## src/rtl/vga_timing_ctrl.sv

```systemverilog
// -----------------------------------------------------------------------------
// vga_timing_ctrl
//   Timing sequencer for the 25 MHz VGA colour-output stage. Runs the
//   horizontal/vertical counters, presents the pixel coordinate to the colour
//   source (stage 0) and produces blanking enables and sync pulses delayed one
//   clock (stage 1) so they line up with the output stage's colour register.
//   Run/stop control always stops cleanly on a frame boundary.
//
// Ports
//   clk25m       in   pixel clock
//   rst_n        in   synchronous active-low reset
//   run          in   1 = generate frames, 0 = stop at end of current frame
//   px, py       out  stage-0 column / line (equal to hcnt / vcnt)
//   pix_req      out  stage-0: coordinate inside active area
//   hen, ven     out  stage-1 horizontal / vertical active enables
//   hsync, vsync out  stage-1 sync pulses, asserted level SYNC_POL
//   frame_start  out  stage-0 pulse at hcnt=0, vcnt=0
//   line_start   out  stage-0 pulse at hcnt=0 of every line
//   frame_done   out  stage-0 pulse at the last pixel of the frame
//   busy         out  1 whenever the sequencer is not idle
//   dbg_state    out  current FSM state (0 IDLE, 1 RUN, 2 STOPPING)
//
// Handshake: there is none; run is a level. It is sampled every clock and
// only decides whether the next frame boundary ends in IDLE.
// -----------------------------------------------------------------------------
module vga_timing_ctrl #(
  parameter int   H_ACTIVE = 640,
  parameter int   H_FP     = 16,
  parameter int   H_SYNC   = 96,
  parameter int   H_BP     = 48,
  parameter int   V_ACTIVE = 480,
  parameter int   V_FP     = 10,
  parameter int   V_SYNC   = 2,
  parameter int   V_BP     = 33,
  parameter logic SYNC_POL = 1'b0
) (
  input  logic       clk25m,
  input  logic       rst_n,
  input  logic       run,
  output logic [9:0] px,
  output logic [9:0] py,
  output logic       pix_req,
  output logic       hen,
  output logic       ven,
  output logic       hsync,
  output logic       vsync,
  output logic       frame_start,
  output logic       line_start,
  output logic       frame_done,
  output logic       busy,
  output logic [1:0] dbg_state
);

  localparam int H_TOTAL = H_ACTIVE + H_FP + H_SYNC + H_BP;
  localparam int V_TOTAL = V_ACTIVE + V_FP + V_SYNC + V_BP;

  localparam logic [9:0] L_H_ACT  = 10'(H_ACTIVE);
  localparam logic [9:0] L_H_LAST = 10'(H_TOTAL - 1);
  localparam logic [9:0] L_HS_BEG = 10'(H_ACTIVE + H_FP);
  localparam logic [9:0] L_HS_END = 10'(H_ACTIVE + H_FP + H_SYNC - 1);
  localparam logic [9:0] L_V_ACT  = 10'(V_ACTIVE);
  localparam logic [9:0] L_V_LAST = 10'(V_TOTAL - 1);
  localparam logic [9:0] L_VS_BEG = 10'(V_ACTIVE + V_FP);
  localparam logic [9:0] L_VS_END = 10'(V_ACTIVE + V_FP + V_SYNC - 1);

  typedef enum logic [1:0] {
    S_IDLE     = 2'd0,
    S_RUN      = 2'd1,
    S_STOPPING = 2'd2
  } state_t;

  state_t     r_state;
  state_t     w_state_next;
  logic [9:0] r_hcnt;
  logic [9:0] r_vcnt;
  logic       r_hen;
  logic       r_ven;
  logic       r_hsync;
  logic       r_vsync;

  logic w_busy;
  logic w_h_last;
  logic w_v_last;
  logic w_frame_end;
  logic w_h_act;
  logic w_v_act;
  logic w_hs_win;
  logic w_vs_win;

  assign w_busy      = (r_state != S_IDLE);
  assign w_h_last    = (r_hcnt == L_H_LAST);
  assign w_v_last    = (r_vcnt == L_V_LAST);
  assign w_frame_end = w_busy && w_h_last && w_v_last;
  assign w_h_act     = (r_hcnt < L_H_ACT);
  assign w_v_act     = (r_vcnt < L_V_ACT);
  assign w_hs_win    = (r_hcnt >= L_HS_BEG) && (r_hcnt <= L_HS_END);
  assign w_vs_win    = (r_vcnt >= L_VS_BEG) && (r_vcnt <= L_VS_END);

  // Next-state logic. STOPPING keeps counting; run coming back mid-frame
  // simply resumes RUN without touching the counters. If run returns on the
  // very frame_done cycle, RUN wins and the next frame follows back-to-back.
  always_comb begin
    w_state_next = r_state;
    case (r_state)
      S_IDLE:     if (run) w_state_next = S_RUN;
      S_RUN:      if (!run) w_state_next = S_STOPPING;
      S_STOPPING: begin
        if (run)              w_state_next = S_RUN;
        else if (w_frame_end) w_state_next = S_IDLE;
      end
      default:    w_state_next = S_IDLE;
    endcase
  end

  always_ff @(posedge clk25m) begin
    if (!rst_n) begin
      r_state <= S_IDLE;
    end else begin
      r_state <= w_state_next;
    end
  end

  // Counters only move outside IDLE. Leaving STOPPING on frame_done lands on
  // 0/0 through the normal wrap, so IDLE always holds zeros.
  always_ff @(posedge clk25m) begin
    if (!rst_n) begin
      r_hcnt <= '0;
      r_vcnt <= '0;
    end else if (w_busy) begin
      if (w_h_last) begin
        r_hcnt <= '0;
        r_vcnt <= w_v_last ? 10'd0 : r_vcnt + 10'd1;
      end else begin
        r_hcnt <= r_hcnt + 10'd1;
      end
    end
  end

  // Stage 1: one clock behind px/py to match the output colour register.
  always_ff @(posedge clk25m) begin
    if (!rst_n) begin
      r_hen   <= 1'b0;
      r_ven   <= 1'b0;
      r_hsync <= ~SYNC_POL;
      r_vsync <= ~SYNC_POL;
    end else begin
      r_hen   <= w_busy && w_h_act;
      r_ven   <= w_busy && w_v_act;
      r_hsync <= (w_busy && w_hs_win) ? SYNC_POL : ~SYNC_POL;
      r_vsync <= (w_busy && w_vs_win) ? SYNC_POL : ~SYNC_POL;
    end
  end

  assign px          = r_hcnt;
  assign py          = r_vcnt;
  assign pix_req     = w_busy && w_h_act && w_v_act;
  assign frame_start = w_busy && (r_hcnt == 10'd0) && (r_vcnt == 10'd0);
  assign line_start  = w_busy && (r_hcnt == 10'd0);
  assign frame_done  = w_frame_end;
  assign busy        = w_busy;
  assign hen         = r_hen;
  assign ven         = r_ven;
  assign hsync       = r_hsync;
  assign vsync       = r_vsync;
  assign dbg_state   = r_state;

endmodule

```

## config.mk

```make
export PLATFORM = ihp-sg13g2
export DESIGN_NAME = vga_timing_ctrl
export DESIGN_NICKNAME = d
export VERILOG_FILES = /design/src/rtl/vga_timing_ctrl.sv
export SDC_FILE = /design/constraint.sdc
export NUM_CORES = 1
export LEC_CHECK = 0
export BUFFER_PORTS_ARGS = -buffer_cell sg13g2_buf_2
export CAP_MARGIN = 20
export CORE_MARGIN = 20
export CORE_UTILIZATION = 54
export DETAILED_ROUTE_END_ITERATION = 12
export PLACE_DENSITY_LB_ADDON = 0.08
export SLEW_MARGIN = 5
export SYNTH_ARGS = -nofsm -noshare
export SYNTH_HDL_FRONTEND = slang
export SYNTH_SLANG_ARGS = --single-unit
```

## constraint.sdc

```tcl
create_clock -name clk25m -period 1.4 [get_ports clk25m]
set_clock_uncertainty 0.2 [all_clocks]
set_input_delay 0.14 -clock clk25m [delete_from_list [all_inputs] [get_ports clk25m]]
set_output_delay 0.14 -clock clk25m [all_outputs]
set_load 0.02 [all_outputs]
```

## ihp-sg13g2_excerpts/config.mk

```make
# From ihp-sg13g2/config.mk (excerpt)
# A value set with ?= is a default, which the design's own settings replace.
export DONT_USE_CELLS += \
sg13g2_lgcp_1 \
sg13g2_sighold \
sg13g2_slgcp_1 \
sg13g2_dfrbp_2
export IO_PLACER_V ?= Metal2
export IO_PLACER_H ?= Metal3
export CORE_MARGIN ?= 17.5
export PLACE_DENSITY ?= 0.65
export MIN_ROUTING_LAYER    ?= Metal2
export MAX_ROUTING_LAYER    ?= Metal5
```

## ihp-sg13g2_excerpts/tech.lef

```lef
# From ihp-sg13g2/lef/sg13g2_tech.lef (excerpt)
LAYER Metal1
  TYPE ROUTING ;
  DIRECTION HORIZONTAL ;
  PITCH 0.42 ;
  WIDTH 0.16 ;
END Metal1
LAYER Metal2
  TYPE ROUTING ;
  DIRECTION VERTICAL ;
  PITCH 0.48 ;
  WIDTH 0.20 ;
END Metal2
LAYER Metal3
  TYPE ROUTING ;
  DIRECTION HORIZONTAL ;
  PITCH 0.42 ;
  WIDTH 0.20 ;
END Metal3
LAYER Metal4
  TYPE ROUTING ;
  DIRECTION VERTICAL ;
  PITCH 0.48 ;
  WIDTH 0.20 ;
END Metal4
LAYER Metal5
  TYPE ROUTING ;
  DIRECTION HORIZONTAL ;
  PITCH 0.42 ;
  WIDTH 0.20 ;
END Metal5
# From ihp-sg13g2/lef/sg13g2_stdcell.lef (excerpt)
SITE CoreSite
  CLASS CORE ;
  SIZE 0.48 BY 3.78 ;
END CoreSite
```

## ihp-sg13g2_excerpts/setRC.tcl

```tcl
# From ihp-sg13g2/setRC.tcl (excerpt)
# Resistance in kohm and capacitance in pF, per um of wire. Final timing uses extracted values instead.
set_layer_rc -layer Metal2 -resistance 2.53519E-03 -capacitance 1.69121E-04
set_layer_rc -layer Metal3 -resistance 1.54329E-03 -capacitance 1.82832E-04
set_layer_rc -layer Metal4 -resistance 6.31424E-04 -capacitance 1.66454E-04
set_layer_rc -layer Metal5 -resistance 6.84051E-04 -capacitance 8.57431E-05
set_wire_rc -signal -resistance 2.07259E-03 -capacitance 1.73072E-04
set_wire_rc -clock -resistance 2.48603E-03 -capacitance 1.44812E-04
```

## ihp-sg13g2_excerpts/cells.lib

```liberty
/* Parts of the Liberty data used for synthesis and timing (excerpt, values as in the source).
   Cells: for some kinds of gate, the type with the most instances after synthesis. It also covers
   part of the worst setup path after layout. Delay tables are given for some arcs of that path, cut
   to the rows and columns near its slews and loads. Other cells, attributes and tables are omitted.
   */
/* ihp-sg13g2/lib/sg13g2_stdcell_typ_1p20V_25C.lib */
library (sg13g2_stdcell_typ_1p20V_25C) {
  delay_model : table_lookup;
  capacitive_load_unit (1,pf);
  leakage_power_unit : "1pW";
  time_unit : "1ns";
  voltage_unit : "1V";
  nom_temperature : 25;
  nom_voltage : 1.2;
  operating_conditions (sg13g2_stdcell_typ_1p20V_25C) {
    process : 1;
    temperature : 25;
    voltage : 1.2;
  }
  lu_table_template (TIMING_DELAY_7x7ds1) {
    variable_1 : input_net_transition;
    variable_2 : total_output_net_capacitance;
  }
  cell (sg13g2_and2_1) {
    area : 9.072;
    cell_leakage_power : 137.61;
    pin (X) {
      direction : "output";
      function : "(A*B)";
      max_capacitance : 0.3;
    }
    pin (A) {
      direction : "input";
      capacitance : 0.00254256;
    }
    pin (B) {
      direction : "input";
      capacitance : 0.00253612;
    }
  }
  cell (sg13g2_buf_8) {
    area : 23.5872;
    pin (X) {
      direction : "output";
      function : "A";
      max_capacitance : 2.4;
      timing () {
        related_pin : "A";
        timing_sense : positive_unate;
        timing_type : combinational;
        cell_rise (TIMING_DELAY_7x7ds1) {
          index_1 ("0.0186, 0.0966");
          index_2 ("0.001, 0.1872");
          values ( \
            "0.0558704, 0.128711", \
            "0.0936785, 0.167695" \
          );
        }
      }
    }
    pin (A) {
      direction : "input";
      capacitance : 0.00856578;
    }
  }
  cell (sg13g2_dfrbpq_1) {
    area : 48.9888;
    cell_leakage_power : 510.516;
    pin (Q) {
      direction : "output";
      function : "IQ";
      max_capacitance : 0.3;
      timing () {
        related_pin : "CLK";
        timing_sense : non_unate;
        timing_type : rising_edge;
        cell_fall (TIMING_DELAY_7x7ds1) {
          index_1 ("0.0186, 0.0966");
          index_2 ("0.001, 0.0234");
          values ( \
            "0.154285, 0.209118", \
            "0.191894, 0.246853" \
          );
        }
      }
    }
    pin (CLK) {
      direction : "input";
      capacitance : 0.00276968;
    }
    pin (D) {
      direction : "input";
      capacitance : 0.00141962;
    }
    pin (RESET_B) {
      direction : "input";
      capacitance : 0.00508666;
    }
    ff (IQ,IQN) {
      clear : "RESET_B'";
      clocked_on : "CLK";
      next_state : "D";
    }
  }
  cell (sg13g2_inv_1) {
    area : 5.4432;
    pin (Y) {
      direction : "output";
      function : "!(A)";
      max_capacitance : 0.3;
      timing () {
        related_pin : "A";
        timing_sense : negative_unate;
        timing_type : combinational;
        cell_rise (TIMING_DELAY_7x7ds1) {
          index_1 ("0.0966, 0.174");
          index_2 ("0.001, 0.0234");
          values ( \
            "0.0398334, 0.127379", \
            "0.0494593, 0.16103" \
          );
        }
      }
    }
    pin (A) {
      direction : "input";
      capacitance : 0.00286745;
    }
  }
  cell (sg13g2_nand4_1) {
    area : 10.8864;
    cell_leakage_power : 91.5718;
    pin (Y) {
      direction : "output";
      function : "!(A*B*C*D)";
      max_capacitance : 0.3;
      timing () {
        related_pin : "A";
        timing_sense : negative_unate;
        timing_type : combinational;
        cell_fall (TIMING_DELAY_7x7ds1) {
          index_1 ("0.0966, 0.174");
          index_2 ("0.001, 0.0234, 0.039");
          values ( \
            "0.0832838, 0.269501, 0.392465", \
            "0.101703, 0.302745, 0.426483" \
          );
        }
      }
    }
    pin (A) {
      direction : "input";
      capacitance : 0.00287103;
    }
    pin (B) {
      direction : "input";
      capacitance : 0.00301034;
    }
    pin (C) {
      direction : "input";
      capacitance : 0.00302907;
    }
    pin (D) {
      direction : "input";
      capacitance : 0.00299934;
    }
  }
  cell (sg13g2_nor2_1) {
    area : 7.2576;
    cell_leakage_power : 82.9235;
    pin (Y) {
      direction : "output";
      function : "!(A+B)";
      max_capacitance : 0.3;
    }
    pin (A) {
      direction : "input";
      capacitance : 0.00304068;
    }
    pin (B) {
      direction : "input";
      capacitance : 0.00291906;
    }
  }
  cell (sg13g2_nor4_2) {
    area : 21.7728;
    pin (Y) {
      direction : "output";
      function : "!(A+B+C+D)";
      max_capacitance : 0.6;
      timing () {
        related_pin : "D";
        timing_sense : negative_unate;
        timing_type : combinational;
        cell_rise (TIMING_DELAY_7x7ds1) {
          index_1 ("0.0186, 0.0966");
          index_2 ("0.001, 0.0468");
          values ( \
            "0.0622659, 0.339914", \
            "0.0865372, 0.365531" \
          );
        }
      }
    }
    pin (A) {
      direction : "input";
      capacitance : 0.00575888;
    }
    pin (B) {
      direction : "input";
      capacitance : 0.00571716;
    }
    pin (C) {
      direction : "input";
      capacitance : 0.00567206;
    }
    pin (D) {
      direction : "input";
      capacitance : 0.00553397;
    }
  }
  cell (sg13g2_xor2_1) {
    area : 14.5152;
    cell_leakage_power : 184.817;
    pin (X) {
      direction : "output";
      function : "(A^B)";
      max_capacitance : 0.3;
    }
    pin (A) {
      direction : "input";
      capacitance : 0.00574527;
    }
    pin (B) {
      direction : "input";
      capacitance : 0.00513561;
    }
  }
}
```

Use of the excerpt's cells after synthesis.
Instances and area: dfrbpq_1 (number 26, total area 1273.7 um2); nor2_1 (number 18, total area 130.6 um2); xor2_1 (number 10, total area 145.2 um2); nand4_1 (number 10, total area 108.9 um2); and2_1 (number 9, total area 81.6 um2); inv_1 (number 6, total area 32.7 um2); buf_8 (number 3, total area 70.8 um2); nor4_2 (number 1, total area 21.8 um2); other types (21) (number 67, total area 687.7 um2); all cells (number 150, total area 2552.9 um2).

Slew, load and delay along the final worst setup path. Extracted parasitics: loads include the wires, and delays are computed at the effective capacitance, not at the whole load.

Path type: reg2out. Launch clock arrival: 0.2124 ns.

Arcs: dfrbpq_1 (timing arc CLK -> Q, edges rise -> fall, wire delay to the input 0.0000 ns, input slew 0.0823 ns, output load 0.0072 pF, arc delay 0.2002 ns, output arrival 0.4126 ns); or4_1 (timing arc A -> X, edges fall -> fall, wire delay to the input 0.0000 ns, input slew 0.0312 ns, output load 0.0108 pF, arc delay 0.2285 ns, output arrival 0.6411 ns); nor4_2 (timing arc D -> Y, edges fall -> rise, wire delay to the input 0.0001 ns, input slew 0.0655 ns, output load 0.0097 pF, arc delay 0.1299 ns, output arrival 0.7712 ns); nand4_1 (timing arc A -> Y, edges rise -> fall, wire delay to the input 0.0001 ns, input slew 0.1421 ns, output load 0.0096 pF, arc delay 0.1686 ns, output arrival 0.9400 ns); inv_1 (timing arc A -> Y, edges fall -> rise, wire delay to the input 0.0002 ns, input slew 0.1491 ns, output load 0.0154 pF, arc delay 0.1131 ns, output arrival 1.0532 ns); buf_8 (timing arc A -> X, edges rise -> rise, wire delay to the input 0.0002 ns, input slew 0.0944 ns, output load 0.0238 pF, arc delay 0.1016 ns, output arrival 1.1550 ns).

Arrival: 1.1554 ns. Required time: 1.0600 ns. Setup slack: -0.0954 ns.

==> out/results.ini <==
[run_status]
status = complete, but fails checks
violations = negative setup slack

[floorplanning]
start_util_pct = 58.3
die-area_um2 = 11800
n_tap_cell = 0
fp.coreArea_um2 = 4380
dieHeight_um = 109
row_count = 17
boundaryPins = 34
die_x_um = 109

[power]
leakage_nw = 82.0
cellPowerDensity_nw_per_um2 = 389
peakVddDrop_mv = 3.56

[global_routing]
grt_max_degree = 9
grt_usage_pct = 6.26
overflow = 0
grt_pass1_wl_um = 8350
grt_pass1_vias = 1335
antenna_found_initial = 0

[worst_setup_path]
start_kind = flip-flop
endpoint_kind = primary output
cp_data_arrival_time_ps = 1160
path_class = reg2out
cp-startpoint = py[0]$_SDFFE_PN0P_
reg2reg_from = px[3]$_SDFFE_PN0P_
cp_max_fo = 2
required_ps = 1060

[route]
drt_iter0_drc = 48
wl_metal4_um = 169
via_per_inst = 5.37
wl_metal3_um = 1980
first_pass_iters = 4
drtAntennaViolNets = 0
wl_metal2_um = 3030
wl_per_cell_um = 21.1
wirelength_um = 5180
num_vias = 1321
drc = 0

[yosys]
synth.top_cells.by_area = dfrbpq_1 (50%), xor2_1 (5.7%), nor2_1 (5.1%)
yosysSeqAreaShare_pct = 49.9
yosys_warnings = 1
ys.flop_type = dfrbpq_1
synthTopCellsByCount = dfrbpq_1 (26), nor2_1 (18), nand4_1 (10), xor2_1 (10)
synthCells = 150
synth_top_area_cell = dfrbpq_1
synth_area_um2 = 2550
yosysMostFrequentCell = dfrbpq_1
ys_types = 29
ys_seq_elements = 26
yosysTopAreaCellShare_pct = 49.9
synth_area_per_cell_um2 = 17.0

[clocking]
cts_tree = done
cts_root_buffer = buf_2
cts_buffer_depth = 2
clk_pin_slew_ps = 80
cts_max_level = 2
cts_made_buffers = 5
cts_sinks = 26
clock_latency_ps = 210

[cells_and_area]
final_net_count = 249
drive_above_1_share_pct = 26.0
num_antenna_cells = 0
syn2layout_area_growth_pct = 33.0
utilization_pct = 77.5
layoutNonFillerInstCount = 246
n_fill_cell = 196

[place]
gp_congestion = 0.509
place_ws_ps = 4.77
dp.cells = 224
io_buffers = 33
post-dp-hpwl_um = 4010

[timing]
timing.final.crit_share_pct = 107
period_needed_ps = 1500
rsz0062_at_grt = true
setup_viol_count_final = 2
hold_violations = 0
setup_slack_ps = -95.4
drv_fanout = 0
finalMaxSlewViolations = 0
fmax_mhz = 669
hold_ws_ps = 90.9
slew_headroom_pct = 92.6
tightest_slew_ps = 185

[min_path]
hold_start = dbg_state[0]$_SDFFE_PN0P_
hp-class = reg2reg

[flow_run]
cap_violations = 0

[routing by layer]
layer	up-vias	track usage (%)	part of all wire, %
Metal1	705	-	-
Metal2	576	17.5	59
Metal3	40	8.72	38
Metal4	0	0	3.3
Metal5	-	0	0
[report_power, final]
part | internal [mW] | switching, mW
logic | 0.0359 | 0.0481
clock network | 0.0763 | 0.156
registers | 0.999 | 0.00594
total | 1.11 | 0.210
[layout make-up]
cell class | count | area (um2) | share of cell area, %
tie cells | 26 | 189 | 5.56
repair buffers | 70 | 655 | 19.3
clock buffers | 5 | 45.4 | 1.34
clock inverters | 2 | 10.9 | 0.321
multi-input cells | 111 | 1180 | 34.8
inverters | 6 | 32.7 | 0.962
flip-flops and latches | 26 | 1280 | 37.8
[sequential cells by signal (all words and copies together) (netlist names)]
| signal | count |
|---|---|
| px | 10 |
| py | 10 |
| dbg_state | 2 |
| hsync | 1 |
| vsync | 1 |
| ven | 1 |
| hen | 1 |
[timing repair]
action | in CTS | in global routing
hold buffers | 2 | 0
endpoints found under the setup margin | 4 | 16
resized for setup | 14 | 13
setup buffers | 9 | 8
pin swaps | 6 | 8
endpoints found under the hold margin | 8 | 0
[worst paths after layout]
check	cells past startpoint	slack, ps	endpoint
hold / removal	1	90	dbg_state[0]$_SDFFE_PN0P_
setup reg to reg	6	50	py[8]$_SDFFE_PN0P_
hold reg to reg	1	90	dbg_state[0]$_SDFFE_PN0P_
setup / recovery	5	-100	frame_done
[cells in the final DEF (no fill, tap or decap), types with 2 or more instances in the layout]
cell | Yosys | layout
xor2_1 | 10 | 10
o21ai_1 | 5 | 5
nor2b_1 | 4 | 4
nor3_2 | 1 | 3
and3_1 | 4 | 4
nor3_1 | 8 | 6
buf_8 | 3 | 3
and4_2 | 0 | 2
and2_1 | 9 | 8
dlygate4sd3_1 | 0 | 2
xnor2_1 | 5 | 5
nor2_1 | 18 | 18
buf_1 | 2 | 24
nor4_1 | 4 | 2
dfrbpq_2 | 0 | 5
dfrbpq_1 | 26 | 21
a21oi_1 | 8 | 8
tiehi | 1 | 26
nand3_1 | 5 | 5
buf_2 | 0 | 45
nor4_2 | 1 | 3
nand2_1 | 9 | 9
inv_1 | 6 | 8
nand4_1 | 10 | 10
[metrics by stage]
| step | power [mW] | TNS, ps | cell area [um2] |
|---|---|---|---|
| 6_report | 1.32 | -102 | 3400 |
| 5_1_grt | 1.36 | -368 | 3400 |
| 4_1_cts | 1.32 | -85.3 | 3330 |
| 3_5_place_dp | 1.09 | 0 | 3090 |
| 3_3_place_gp | 1.09 | 0 | 3090 |
| 2_1_floorplan | 1.07 | 0 | 2730 |
[worst max-delay path, cell delays in order, from the launching register on]
cell	delay (ps)
dfrbpq_1	200
or4_1	230
nor4_2	130
nand4_1	170
inv_1	110
buf_8	100
[kinds of logic (layout without fill, tap and decap cells)]
logic type | after synthesis | count (layout) | synth area share, %
simple gates | 82 | 82 | 30.8
xor+xnor | 15 | 15 | 8.53
mux | 1 | 1 | 0.711
flops | 26 | 26 | 49.9
other cells | 1 | 26 | 0.284
compound gates | 13 | 13 | 4.62
buf+inv | 12 | 83 | 5.19
No activity file was read; power rests on OpenSTA's default activity.
